`config.mk`:
```
export PLATFORM = ihp-sg13g2
export DESIGN_NAME = vfd_scan_sequencer
export DESIGN_NICKNAME = d
export VERILOG_FILES = /design/src/rtl/vfd_scan_sequencer.sv
export SDC_FILE = /design/constraint.sdc
export NUM_CORES = 1
export LEC_CHECK = 0
export ABC_AREA = 1
export BUFFER_PORTS_ARGS = -buffer_cell sg13g2_buf_2
export CAP_MARGIN = 20
export CORE_MARGIN = 20
export CORE_UTILIZATION = 45
export DETAILED_ROUTE_END_ITERATION = 10
export PLACE_DENSITY = 0.65
export SLEW_MARGIN = 20
export SYNTH_ARGS = -nofsm -noshare
export SYNTH_HDL_FRONTEND = slang
export SYNTH_SLANG_ARGS = --single-unit
export TNS_END_PERCENT = 20
```
`constraint.sdc`:
```
create_clock -name CLK -period 1.45 [get_ports CLK]
set_input_delay 0.29 -clock CLK [delete_from_list [all_inputs] [get_ports CLK]]
set_output_delay 0.29 -clock CLK [all_outputs]
set_load 0.03 [all_outputs]
```
`src/rtl/vfd_scan_sequencer.sv`:
```
// ---------------------------------------------------------------------------
// vfd_scan_sequencer
//   Slot-based grid scan controller for a vacuum-fluorescent display.
//   Each slot is REFRESH_DIV clocks long. The slot opens with a shift of the
//   next grid's pattern. It closes with a blank window of BLK_CYCLES clocks.
//   A LAT_CYCLES latch pulse is issued at the start of the blank window, but
//   only when the shift finished in time. A shift still running when the
//   blank window opens is aborted and recorded in the sticky OVERRUN flag.
//
// Ports
//   CLK         system clock, all logic on the rising edge
//   RST_N       asynchronous active-low reset
//   EN          scan enable, sampled only at slot boundaries / in idle
//   SHIFT_DONE  one-cycle completion pulse from the shift engine
//   CLR_ERR     clears OVERRUN (a same-cycle new overrun wins)
//   SHIFT_START one-cycle pulse in the first cycle of every slot
//   SHIFT_ABORT one-cycle pulse when an unfinished shift is cancelled
//   GCP_EN      high while a shift is running
//   GRID_NUM    grid of the current slot, 1..GRID_COUNT
//   BLK         display blanking
//   LAT         serial latch
//   FRAME_TICK  one-cycle pulse at the start of the slot after a grid wrap
//   OVERRUN     sticky shift-overrun flag
// ---------------------------------------------------------------------------
module vfd_scan_sequencer #(
  parameter int REFRESH_DIV = 3846,
  parameter int GRID_COUNT  = 52,
  parameter int BLK_CYCLES  = 120,
  parameter int LAT_CYCLES  = 3
) (
  input  logic       CLK,
  input  logic       RST_N,
  input  logic       EN,
  input  logic       SHIFT_DONE,
  input  logic       CLR_ERR,
  output logic       SHIFT_START,
  output logic       SHIFT_ABORT,
  output logic       GCP_EN,
  output logic [5:0] GRID_NUM,
  output logic       BLK,
  output logic       LAT,
  output logic       FRAME_TICK,
  output logic       OVERRUN
);

  localparam int TW = $clog2(REFRESH_DIV);
  localparam logic [TW-1:0] SLOT_END  = TW'(REFRESH_DIV - 1);
  localparam logic [TW-1:0] BLK_START = TW'(REFRESH_DIV - BLK_CYCLES);
  localparam logic [TW-1:0] LAT_END   = TW'(REFRESH_DIV - BLK_CYCLES + LAT_CYCLES - 1);
  localparam logic [5:0]    GRID_LAST = 6'(GRID_COUNT);

  if ((REFRESH_DIV <= BLK_CYCLES + 1) || (LAT_CYCLES < 1) || (LAT_CYCLES > BLK_CYCLES) ||
      (GRID_COUNT < 1) || (GRID_COUNT > 63)) begin : g_param_check
    $error("vfd_scan_sequencer: illegal parameter combination");
  end

  typedef enum logic [1:0] {
    ST_IDLE  = 2'd0,
    ST_SHIFT = 2'd1,
    ST_HOLD  = 2'd2
  } state_t;

  state_t        state_r, nxt_state_s;
  logic [TW-1:0] timer_r, nxt_timer_s;
  logic [5:0]    grid_r, nxt_grid_s;
  logic          latch_ok_r, nxt_latch_ok_s;
  logic          overrun_r, nxt_overrun_s;
  logic          ovr_set_s;
  logic          nxt_frame_tick_s;
  logic          nxt_in_slot_s;

  // Registered copies of the slot-derived outputs, decoded from next state.
  logic          shift_start_r;
  logic          gcp_en_r;
  logic          blk_r;
  logic          frame_tick_r;
  // lat_win_r: latch window cycle with a completed shift already recorded.
  logic          lat_win_r;
  // blank_shift_r: first blank-window cycle reached while still shifting.
  logic          blank_shift_r;

  // Next-state, timer, grid, latch_ok and overrun decisions.
  always_comb begin
    nxt_state_s      = state_r;
    nxt_timer_s      = timer_r;
    nxt_grid_s       = grid_r;
    nxt_latch_ok_s   = latch_ok_r;
    ovr_set_s        = 1'b0;
    nxt_frame_tick_s = 1'b0;
    case (state_r)
      ST_IDLE: begin
        nxt_timer_s    = '0;
        nxt_latch_ok_s = 1'b0;
        if (EN) begin
          nxt_state_s = ST_SHIFT;
        end else begin
          nxt_state_s = ST_IDLE;
        end
      end
      ST_SHIFT, ST_HOLD: begin
        if (timer_r == SLOT_END) begin
          nxt_timer_s    = '0;
          nxt_latch_ok_s = 1'b0;
          if (grid_r >= GRID_LAST) begin
            nxt_grid_s       = 6'd1;
            nxt_frame_tick_s = EN;
          end else begin
            nxt_grid_s = grid_r + 6'd1;
          end
          if (EN) begin
            nxt_state_s = ST_SHIFT;
          end else begin
            nxt_state_s = ST_IDLE;
          end
        end else begin
          nxt_timer_s = timer_r + TW'(1);
          if (state_r == ST_SHIFT) begin
            // A completion in the blank-start cycle still counts as done.
            if (SHIFT_DONE) begin
              nxt_state_s    = ST_HOLD;
              nxt_latch_ok_s = 1'b1;
            end else if (timer_r == BLK_START) begin
              nxt_state_s = ST_HOLD;
              ovr_set_s   = 1'b1;
            end else begin
              nxt_state_s = ST_SHIFT;
            end
          end else begin
            nxt_state_s = ST_HOLD;
          end
        end
      end
      default: begin
        nxt_state_s    = ST_IDLE;
        nxt_timer_s    = '0;
        nxt_latch_ok_s = 1'b0;
      end
    endcase
    // A new overrun takes priority over a same-cycle clear.
    nxt_overrun_s = ovr_set_s | (overrun_r & ~CLR_ERR);
    nxt_in_slot_s = (nxt_state_s != ST_IDLE);
  end

  // State, counters, flags and registered outputs.
  always_ff @(posedge CLK or negedge RST_N) begin
    if (!RST_N) begin
      state_r       <= ST_IDLE;
      timer_r       <= '0;
      grid_r        <= 6'd1;
      latch_ok_r    <= 1'b0;
      overrun_r     <= 1'b0;
      shift_start_r <= 1'b0;
      gcp_en_r      <= 1'b0;
      blk_r         <= 1'b1;
      frame_tick_r  <= 1'b0;
      lat_win_r     <= 1'b0;
      blank_shift_r <= 1'b0;
    end else begin
      state_r       <= nxt_state_s;
      timer_r       <= nxt_timer_s;
      grid_r        <= nxt_grid_s;
      latch_ok_r    <= nxt_latch_ok_s;
      overrun_r     <= nxt_overrun_s;
      shift_start_r <= (nxt_state_s == ST_SHIFT) && (nxt_timer_s == '0);
      gcp_en_r      <= (nxt_state_s == ST_SHIFT);
      blk_r         <= ~nxt_in_slot_s || (nxt_timer_s >= BLK_START);
      frame_tick_r  <= nxt_frame_tick_s;
      lat_win_r     <= nxt_in_slot_s && nxt_latch_ok_s &&
                       (nxt_timer_s >= BLK_START) && (nxt_timer_s <= LAT_END);
      blank_shift_r <= (nxt_state_s == ST_SHIFT) && (nxt_timer_s == BLK_START);
    end
  end

  // In the blank-start cycle a still-running shift is either completed by a
  // same-cycle SHIFT_DONE (latch it) or cancelled (abort); this is the only
  // output path that depends on an input combinationally.
  assign LAT         = lat_win_r | (blank_shift_r & SHIFT_DONE);
  assign SHIFT_ABORT = blank_shift_r & ~SHIFT_DONE;
  assign SHIFT_START = shift_start_r;
  assign GCP_EN      = gcp_en_r;
  assign GRID_NUM    = grid_r;
  assign BLK         = blk_r;
  assign FRAME_TICK  = frame_tick_r;
  assign OVERRUN     = overrun_r;

endmodule
```
==> results of run 1 <==
[per-layer routing]
metal,wire length (um),share of wire [%],global-route usage [%]
Metal4,177,3.9,0
Metal5,0,0,0
Metal3,1904,42,7.007
Metal2,2404,54,12.61
[logic make-up after synthesis]
logic type | share of synthesized area, %
flops | 51.23
buf+inv | 6.817
xor+xnor | 0.5622
simple gates | 35.77
compound gates | 5.622
[how the worst max path moves through the flow]
stage | startpoint | end | cells past startpoint
2_1_floorplan | state_r[0] | GRID_NUM[5] | 7
3_3_place_gp | state_r[1] | lat_win_r | 9
3_5_place_dp | timer_r[3] | BLK | 12
4_1_cts | timer_r[0] | lat_win_r | 12
5_1_grt | timer_r[1] | lat_win_r | 13
6_report | timer_r[1] | lat_win_r | 13
[sequential cells by signal (all words and copies together), names as in the netlist]
signal and cells:
OVERRUN 1, SHIFT_START 1, state_r 2, BLK 1, timer_r 12, blank_shift_r 1, lat_win_r 1, latch_ok_r 1
FRAME_TICK 1, GRID_NUM 6
[per-stage QoR]
stage,setup TNS (ns),utilization (%),hold slack (ns),worst slack [ns]
finish,0,55.75,0.2307,0.04430
global route,-0.1484,55.75,0.2120,-0.05336
CTS,0,53.20,0.2222,0.05466
detailed placement,0,51.76,0.2880,0.07584
global placement,0,51.76,0.2846,0.09314
floorplan,0,-,0.2753,0.1198
[cells in the mapped netlist]
| master | n | area share, % |
|---|---|---|
| nand2b_1 | 6 | 2.1 |
| nor3_2 | 3 | 1.9 |
| a21oi_1 | 6 | 2.1 |
| nor2b_2 | 2 | 0.98 |
| nor2_1 | 29 | 8.2 |
| nor2_2 | 3 | 1.3 |
| nor3_1 | 8 | 2.8 |
| nand2_1 | 25 | 7.0 |
| nand4_1 | 1 | 0.42 |
| a21o_1 | 1 | 0.49 |
| dfrbpq_1 | 27 | 51 |
| nand2_2 | 8 | 3.4 |
| nand3_1 | 17 | 6.0 |
| inv_2 | 1 | 0.28 |
| nor2b_1 | 4 | 1.4 |
| xor2_1 | 1 | 0.56 |
| a21oi_2 | 1 | 0.56 |
| o21ai_1 | 7 | 2.5 |
| inv_1 | 31 | 6.5 |
| and2_1 | 1 | 0.35 |
[final cells by class]
class                           instances  area [sq um]
Fill cell                             317          2395
Inverter                               32         176.0
Multi-Input combinational cell        123          1118
Clock inverter                          1         5.443
Timing Repair Buffer                   39         315.7
Clock buffer                            5         72.58
Sequential cell                        27          1330
[report_power, final]
part | switching, mW | internal [mW]
sequential | 0.0000000000000000148 | 0.986
clock | 0.154 | 0.130
combinational | 0.0118 | 0.00493
total | 0.166 | 1.12
[timing repair]
action,in CTS,in global routing
resized for setup,0,13
setup endpoints to repair,0,7
setup buffers,0,13
hold endpoints to repair,0,0
==> impl_metrics.py, run 1 <==
metrics = {
    "final_layout": {
        "synthToLayoutAreaGrowth_pct": 16.87,
        "stdcell_area_sq_mm": 0.003017,
        "nNetsFinal": 233,
        "n_antenna_cell": 0,
        "drive_gt1_share_pct": 23.79,
        "layout_commonest_cell": "inv_1",
        "stdcell_count": 227,
        "layout_common_cells": "inv_1, nor2_1, dfrbpq_1",
    },
    "cts": {
        "hold_buffers": 0,
        "cts_buffer_depth": 2,
        "htreeDepth": 2,
        "cts-root-buf": "buf_4",
        "clock_sinks": 27,
        "insertion_delay_ns": 0.20,
        "cts_tree": "built",
        "path_clk_slew_ns": 0.05,
        "cts_buffers": 5,
    },
    "power": {
        "finalPower_mw": 1.286,
        "p_leak_nw": 159.5,
        "powerDensity_mw_per_mm2": 426.3,
        "peakVddDrop_v": 0.003504,
    },
    "setup_path": {
        "cp-end-kind": "flop",
        "path_buf_inv": 2,
        "cp_max_fo": 4,
        "critPathTopFamily": "simple AND/OR/NAND/NOR gates",
        "rrSetupSlack_ns": 0.04,
        "path_cells": "nand2_2 -> nor2_2 -> nand3_1 -> nor2b_2 -> buf_1 -> inv_1 -> nand3_1 -> nand3_1 -> nor2_2 -> nand2_2 -> nand2_2 -> nand2_2 -> nor2b_2",
        "start_kind": "flop",
        "critical_path.max_stage_delay_ns": 0.20,
        "cp_slowest_cell": "dfrbpq_2",
        "r2r-start": "timer_r[1]",
        "cp.arrival_ns": 1.49,
        "worst_r2r_endpoint": "lat_win_r",
        "cp.required_ns": 1.53,
        "rr_worst_depth": 13,
        "cp_common_cell": "nand2_2",
        "path_class": "flop to flop",
    },
    "hold_path": {
        "hp-class": "primary input to flop",
        "min_from": "CLR_ERR",
        "hold_depth": 2,
        "whs_endpoint": "OVERRUN",
    },
    "outcome": {
        "status": "finished clean",
    },
    "placed_design": {
        "dp_hpwl_mm": 3.473,
        "placedInstanceArea_sq_mm": 0.002801,
        "numPortBuffers": 17,
        "routabilityCongestion": 0.5018,
        "dp_cells": 208,
    },
    "timing": {
        "worst_pin_slew_ns": 0.2233,
        "hold_viol": 0,
        "rsz0062_at_grt": "true",
        "drv_fanout": 0,
        "fin_skew_ns": 0.006304,
        "fmax_mhz": 711.4,
        "maxSlewHeadroom_pct": 91.09,
        "post-route-min-period_ns": 1.406,
        "min_period_over_period_pct": 96.94,
        "setup_viol_count_final": 0,
        "finalMaxSlewViolations": 0,
    },
    "synth": {
        "ys_seq_elements": 27,
        "yosys_warnings": 1,
        "netlist_instances": 182,
        "synth_area_sq_mm": 0.002582,
        "synth_cell_type_count": 20,
        "syn_avg_cell_area_sq_um": 14.19,
        "syn_nets": 187,
        "ys_seq_area_share_pct": 51.23,
    },
    "floorplanning": {
        "io_pins": 18,
        "core_area_sq_mm": 0.005412,
        "die-area_sq_mm": 0.01340,
        "initial_utilization_pct": 47.70,
        "num_rows": 19,
        "n_tap_cell": 0,
        "fp.dieW_um": 115.7,
        "dieHeight_um": 115.7,
    },
    "detailed_routing": {
        "drtPass1Iterations": 4,
        "vias": 1273,
        "wl_per_cell_um": 19.76,
        "ant_nets": 0,
        "drcViolationCount": 0,
        "vias_per_cell": 5.608,
        "drt-total-wl_mm": 4.486,
        "drtIter0Drc": 58,
    },
    "flow_run": {
        "drv_cap": 0,
    },
    "grt": {
        "grt_max_degree": 9,
        "grt_pass1_vias": 1206,
        "overflow": 0,
        "grt_pass1_wl_mm": 7.070,
        "track_usage_pct": 4.718,
        "antenna_found_initial": 0,
    },
}
(Power assumes the default switching activity.)
==> run 2: changes to the inputs <==
Settings changed: CELL_PAD_IN_SITES_DETAIL_PLACEMENT set to 0, CELL_PAD_IN_SITES_GLOBAL_PLACEMENT set to 1, CORE_UTILIZATION 45 to 44, PLACE_DENSITY 0.65 to 0.79.
==> run 2 against run 1 <==
Effect of this change: worst setup slack got worse by 0.011 ns; utilization down 1.8 points; maximum frequency is 0.76% lower; via count is 3.1% lower; final cell count fell by 2.6%; sequential share of layout area increased by 0.77 points; critical endpoint unchanged; highest routed layer unchanged.
==> impl_metrics.py, run 2 (same netlist as run 1, synthesis figures left out) <==
metrics = {
    "floorplanning": {
        "fp.dieW_um": 116.6,
        "io_pins": 18,
        "num_rows": 19,
        "die-area_sq_mm": 0.01360,
        "initial_utilization_pct": 47.10,
        "core_area_sq_mm": 0.005481,
        "dieHeight_um": 116.6,
        "n_tap_cell": 0,
    },
    "setup_path": {
        "cp-end-kind": "flop",
        "r2r-start": "timer_r[3]",
        "rrSetupSlack_ns": 0.03,
        "endpoint": "lat_win_r",
        "cp.required_ns": 1.53,
        "path_class": "flop to flop",
        "critPathLaunch": "timer_r[3]",
        "cp.arrival_ns": 1.49,
        "start_kind": "flop",
        "rr_worst_depth": 12,
        "worst_r2r_endpoint": "lat_win_r",
        "cp_max_fo": 4,
    },
    "detailed_routing": {
        "ant_nets": 0,
        "vias_per_cell": 5.584,
        "vias": 1234,
        "drtPass1Iterations": 4,
        "drtIter0Drc": 71,
        "drcViolationCount": 0,
        "drt-total-wl_mm": 4.294,
        "wl_per_cell_um": 19.43,
    },
    "cts": {
        "path_clk_slew_ns": 0.05,
        "htreeDepth": 2,
        "cts-root-buf": "buf_4",
        "cts_buffer_depth": 2,
        "cts_tree": "built",
        "insertion_delay_ns": 0.19,
        "clock_sinks": 27,
        "cts_buffers": 5,
    },
    "final_layout": {
        "fin_util_pct": 53.96,
        "num-fill-cells": 324,
        "synthToLayoutAreaGrowth_pct": 14.55,
        "top_register": "timer_r",
        "stdcell_count": 221,
        "drive_gt1_share_pct": 21.72,
        "layout_commonest_cell": "inv_1",
        "largest_reg_flops": 12,
        "nNetsFinal": 227,
        "regArea_sq_mm": 0.001326,
        "multi_input_area_sq_mm": 0.001105,
        "n_antenna_cell": 0,
        "layout_common_cells": "inv_1, nor2_1, dfrbpq_1",
    },
    "hold_path": {
        "hold_depth": 2,
        "hp-class": "primary input to flop",
    },
    "outcome": {
        "status": "finished clean",
    },
    "timing": {
        "setup_ws_ns": 0.03352,
        "fin_skew_ns": 0.004246,
        "hold_viol": 0,
        "rsz0062_at_grt": "true",
        "worst_pin_slew_ns": 0.2256,
        "maxSlewHeadroom_pct": 91.00,
        "holdWs_ns": 0.2294,
        "fmax_mhz": 706.0,
        "drv_fanout": 0,
        "post-route-min-period_ns": 1.416,
        "finalMaxSlewViolations": 0,
        "setup_viol_count_final": 0,
        "min_period_over_period_pct": 97.69,
    },
    "power": {
        "powerDensity_mw_per_mm2": 432.0,
        "peakVddDrop_v": 0.004587,
        "finalPower_mw": 1.278,
        "p_leak_nw": 166.6,
    },
    "grt": {
        "grt_max_degree": 9,
        "track_usage_pct": 4.436,
        "antenna_found_initial": 0,
        "grt_pass1_vias": 1241,
        "grt_pass1_wl_mm": 6.818,
        "overflow": 0,
    },
    "placed_design": {
        "routabilityCongestion": 0.4778,
        "numPortBuffers": 17,
        "dp_cells": 208,
        "dp_hpwl_mm": 3.336,
        "place_ws_ns": 0.05205,
    },
    "flow_run": {
        "drv_cap": 0,
    },
}
## run 2: area by class of cell
cell class / count / area share (%)
clock buffers: 5 / 2.454
inverters: 32 / 5.951
flip-flops and latches: 27 / 44.85
clock inverters: 1 / 0.1840
repair buffers: 33 / 9.202
multi-input cells: 123 / 37.36
## run 2: timing repair
item,CTS,global route
hold buffers,0,0
setup buffers,0,7
endpoints found under the setup margin,0,5
resized for setup,0,7
## run 2: routing by layer
| metal | wire length (um) | GRT usage [%] | part of all wire (%) |
|---|---|---|---|
| Metal2 | 2229 | 10.48 | 52 |
| Metal4 | 52 | 0 | 1.2 |
| Metal5 | 0 | 0 | 0 |
| Metal3 | 2012 | 7.607 | 47 |
## run 2: worst max-delay path, cell delays in order, from the launching register on
cell and delay [ns]:
dfrbpq_1 0.22, nand2_2 0.09, nor2_2 0.06, nand3_1 0.18
nor2b_2 0.14, nand3_1 0.12, inv_1 0.07, nor2_1 0.06
nor3_2 0.14, nand2_2 0.08, nand2_2 0.05, nand2_2 0.05
nor2b_2 0.04
## run 2: power by group
part	internal [mW]	switching (mW)
registers	0.986	0.0000000000000000153
clock network	0.129	0.145
logic	0.00493	0.0115
total	1.12	0.157
## run 2: through the flow
stage	TNS, ns	cell area [sq um]
floorplan	0	2582
global placement	0	2801
detailed placement	0	2801
CTS	0	2879
global route	-0.1525	2957
finish	0	2957
## run 2: worst min-delay path by stage
stage                     startpoint    endpoint  slack [ns]
final                        CLR_ERR     OVERRUN        0.23
after global routing         CLR_ERR     OVERRUN        0.23
after CTS                    CLR_ERR     OVERRUN        0.22
after detailed placement     OVERRUN     OVERRUN        0.29
after global placement       OVERRUN     OVERRUN        0.29
after floorplan           latch_ok_r  latch_ok_r        0.28
==> run 3: changes to the inputs <==
Clock period 1.45 ns to 1.6 ns, I/O delays scaled along.
==> run 3 against run 2 <==
Effect of this change: utilization is 1.8 points lower; highest routed layer is now Metal5; final area decreased by 3.4%; largest power group unchanged; worst setup slack better by 0.097 ns; die area unchanged; register-to-register slack better by 0.097 ns; final cell count decreased by 4.5%; wire length is 3.8% lower; first-iteration DRC count fell by 38%.
==> impl_metrics.py, run 3 (same netlist as run 1, synthesis figures left out) <==
metrics = {
    "outcome": {
        "status": "finished clean",
    },
    "floorplanning": {
        "dieHeight_um": 116.6,
        "n_tap_cell": 0,
        "num_rows": 19,
        "core_area_sq_mm": 0.005481,
        "fp.dieW_um": 116.6,
        "die-area_sq_mm": 0.01360,
        "io_pins": 18,
        "initial_utilization_pct": 47.10,
    },
    "final_layout": {
        "n_antenna_cell": 0,
        "synthToLayoutAreaGrowth_pct": 10.68,
        "layout_commonest_cell": "inv_1",
        "regArea_sq_mm": 0.001323,
        "multi_input_area_sq_mm": 0.001083,
        "fin_util_pct": 52.14,
        "layout_common_cells": "inv_1, nor2_1, dfrbpq_1",
        "drive_gt1_share_pct": 18.96,
        "num-fill-cells": 311,
        "largest_reg_flops": 12,
        "top_register": "timer_r",
        "nNetsFinal": 217,
    },
    "detailed_routing": {
        "vias_per_cell": 5.654,
        "ant_nets": 0,
        "drt-total-wl_mm": 4.129,
        "wl_per_cell_um": 19.57,
        "drcViolationCount": 0,
        "drtIter0Drc": 44,
        "drtPass1Iterations": 4,
        "vias": 1193,
    },
    "power": {
        "powerDensity_mw_per_mm2": 405.0,
        "p_leak_nw": 177.0,
        "seqPwrFrac_pct": 77.1,
        "pwr-share-clk_pct": 21.6,
        "p_sw_mw": 0.1430,
        "peakVddDrop_v": 0.002738,
        "p_int_mw": 1.014,
        "p_sw_share_pct": 12.36,
        "combPwrFrac_pct": 1.3,
        "finalPower_mw": 1.157,
    },
    "timing": {
        "worst_pin_slew_ns": 0.2496,
        "maxSlewHeadroom_pct": 90.05,
        "post-route-min-period_ns": 1.469,
        "drv_fanout": 0,
        "setup_viol_count_final": 0,
        "fin_skew_ns": 0.004102,
        "fmax_mhz": 680.5,
        "hold_viol": 0,
        "finalMaxSlewViolations": 0,
        "setup_tns_ns": 0,
        "holdWs_ns": 0.2551,
        "rsz0062_at_grt": "false",
        "min_period_over_period_pct": 91.84,
    },
    "grt": {
        "grtUsagemetal2_pct": 10.93,
        "grt_max_degree": 9,
        "metal4_usage_pct": 0.2422,
        "grt.busiest_layer": "Metal2",
        "use_metal3_pct": 7.788,
        "antenna_found_initial": 0,
        "grt_pass1_wl_mm": 7.092,
        "overflow": 0,
        "grt_pass1_vias": 1289,
        "track_usage_pct": 4.637,
    },
    "setup_path": {
        "path_class": "flop to flop",
        "cp_max_fo": 4,
        "critPathLaunch": "timer_r[0]",
        "rrSetupSlack_ns": 0.13,
        "rr_worst_depth": 10,
        "endpoint": "SHIFT_START",
        "start_kind": "flop",
        "worst_r2r_endpoint": "SHIFT_START",
        "cp-end-kind": "flop",
        "r2r-start": "timer_r[0]",
        "cp.arrival_ns": 1.54,
        "cp.required_ns": 1.67,
    },
    "cts": {
        "cts_tree": "built",
        "cts_buffer_depth": 2,
        "hold_buffers": 0,
        "insertion_delay_ns": 0.19,
        "cts_resized": 0,
        "cts_buffers": 5,
        "cts-root-buf": "buf_4",
        "post-cts-setup-buffer-count": 0,
        "htreeDepth": 2,
        "clock_sinks": 27,
        "path_clk_slew_ns": 0.05,
    },
    "hold_path": {
        "hold_depth": 2,
        "hp-class": "primary input to flop",
    },
    "placed_design": {
        "dp_hpwl_mm": 3.399,
        "routabilityCongestion": 0.4819,
        "numPortBuffers": 17,
    },
    "flow_run": {
        "drv_cap": 0,
    },
}
==> run 3: cell types whose count changed in the layout (fill, tap and decap cells not counted), sizes merged <==
cell  previous run  this run
buf             38        28
==> run 3: cell type report <==
class                      count  share of cell area, %
sequential                    27                  46.29
multi-input combinational    123                  37.90
timing repair buffer          23                  6.921
inverter                      32                  6.159
clock buffer                   5                  2.540
clock inverter                 1                 0.1905
==> run 3: layer usage <==
layer / wire length (um) / share of wire [%]
Metal5: 7 / 0.17
Metal2: 2022 / 49
Metal3: 1956 / 47
Metal4: 144 / 3.5
==> run 3: worst min-delay path by stage <==
stage | startpoint | end | slack [ns]
6_report | CLR_ERR | OVERRUN | 0.26
2_1_floorplan | latch_ok_r | latch_ok_r | 0.28
4_1_cts | CLR_ERR | OVERRUN | 0.25
3_5_place_dp | GRID_NUM[1] | GRID_NUM[1] | 0.29
5_1_grt | CLR_ERR | OVERRUN | 0.25
3_3_place_gp | OVERRUN | OVERRUN | 0.29
==> run 3: power by group through the flow <==
stage	logic, mW	registers, mW	clock network [mW]
2_1_floorplan	0.000796	0.905	0
3_3_place_gp	0.0150	0.904	0
3_5_place_dp	0.0153	0.904	0
4_1_cts	0.0153	0.892	0.262
5_1_grt	0.0164	0.890	0.288
6_report	0.0147	0.892	0.250
==> run 3: stage by stage <==
stage	area, sq um	std cells	setup WS [ns]
floorplan	2582	182	0.2698
global placement	2780	205	0.2182
detailed placement	2780	205	0.1912
CTS	2858	211	0.1636
global route	2858	211	0.01037
finish	2858	211	0.1306
==> run 3: critical path, cell delays in order (launching register included) <==
cell and delay (ns):
dfrbpq_1 0.22, nand2_2 0.10, nor2_2 0.08, nand3_1 0.19, nor3_1 0.19, nand3_1 0.15
nand2_1 0.09, nor2_1 0.06, nor2_1 0.07, nand3_1 0.14, nor2_2 0.06
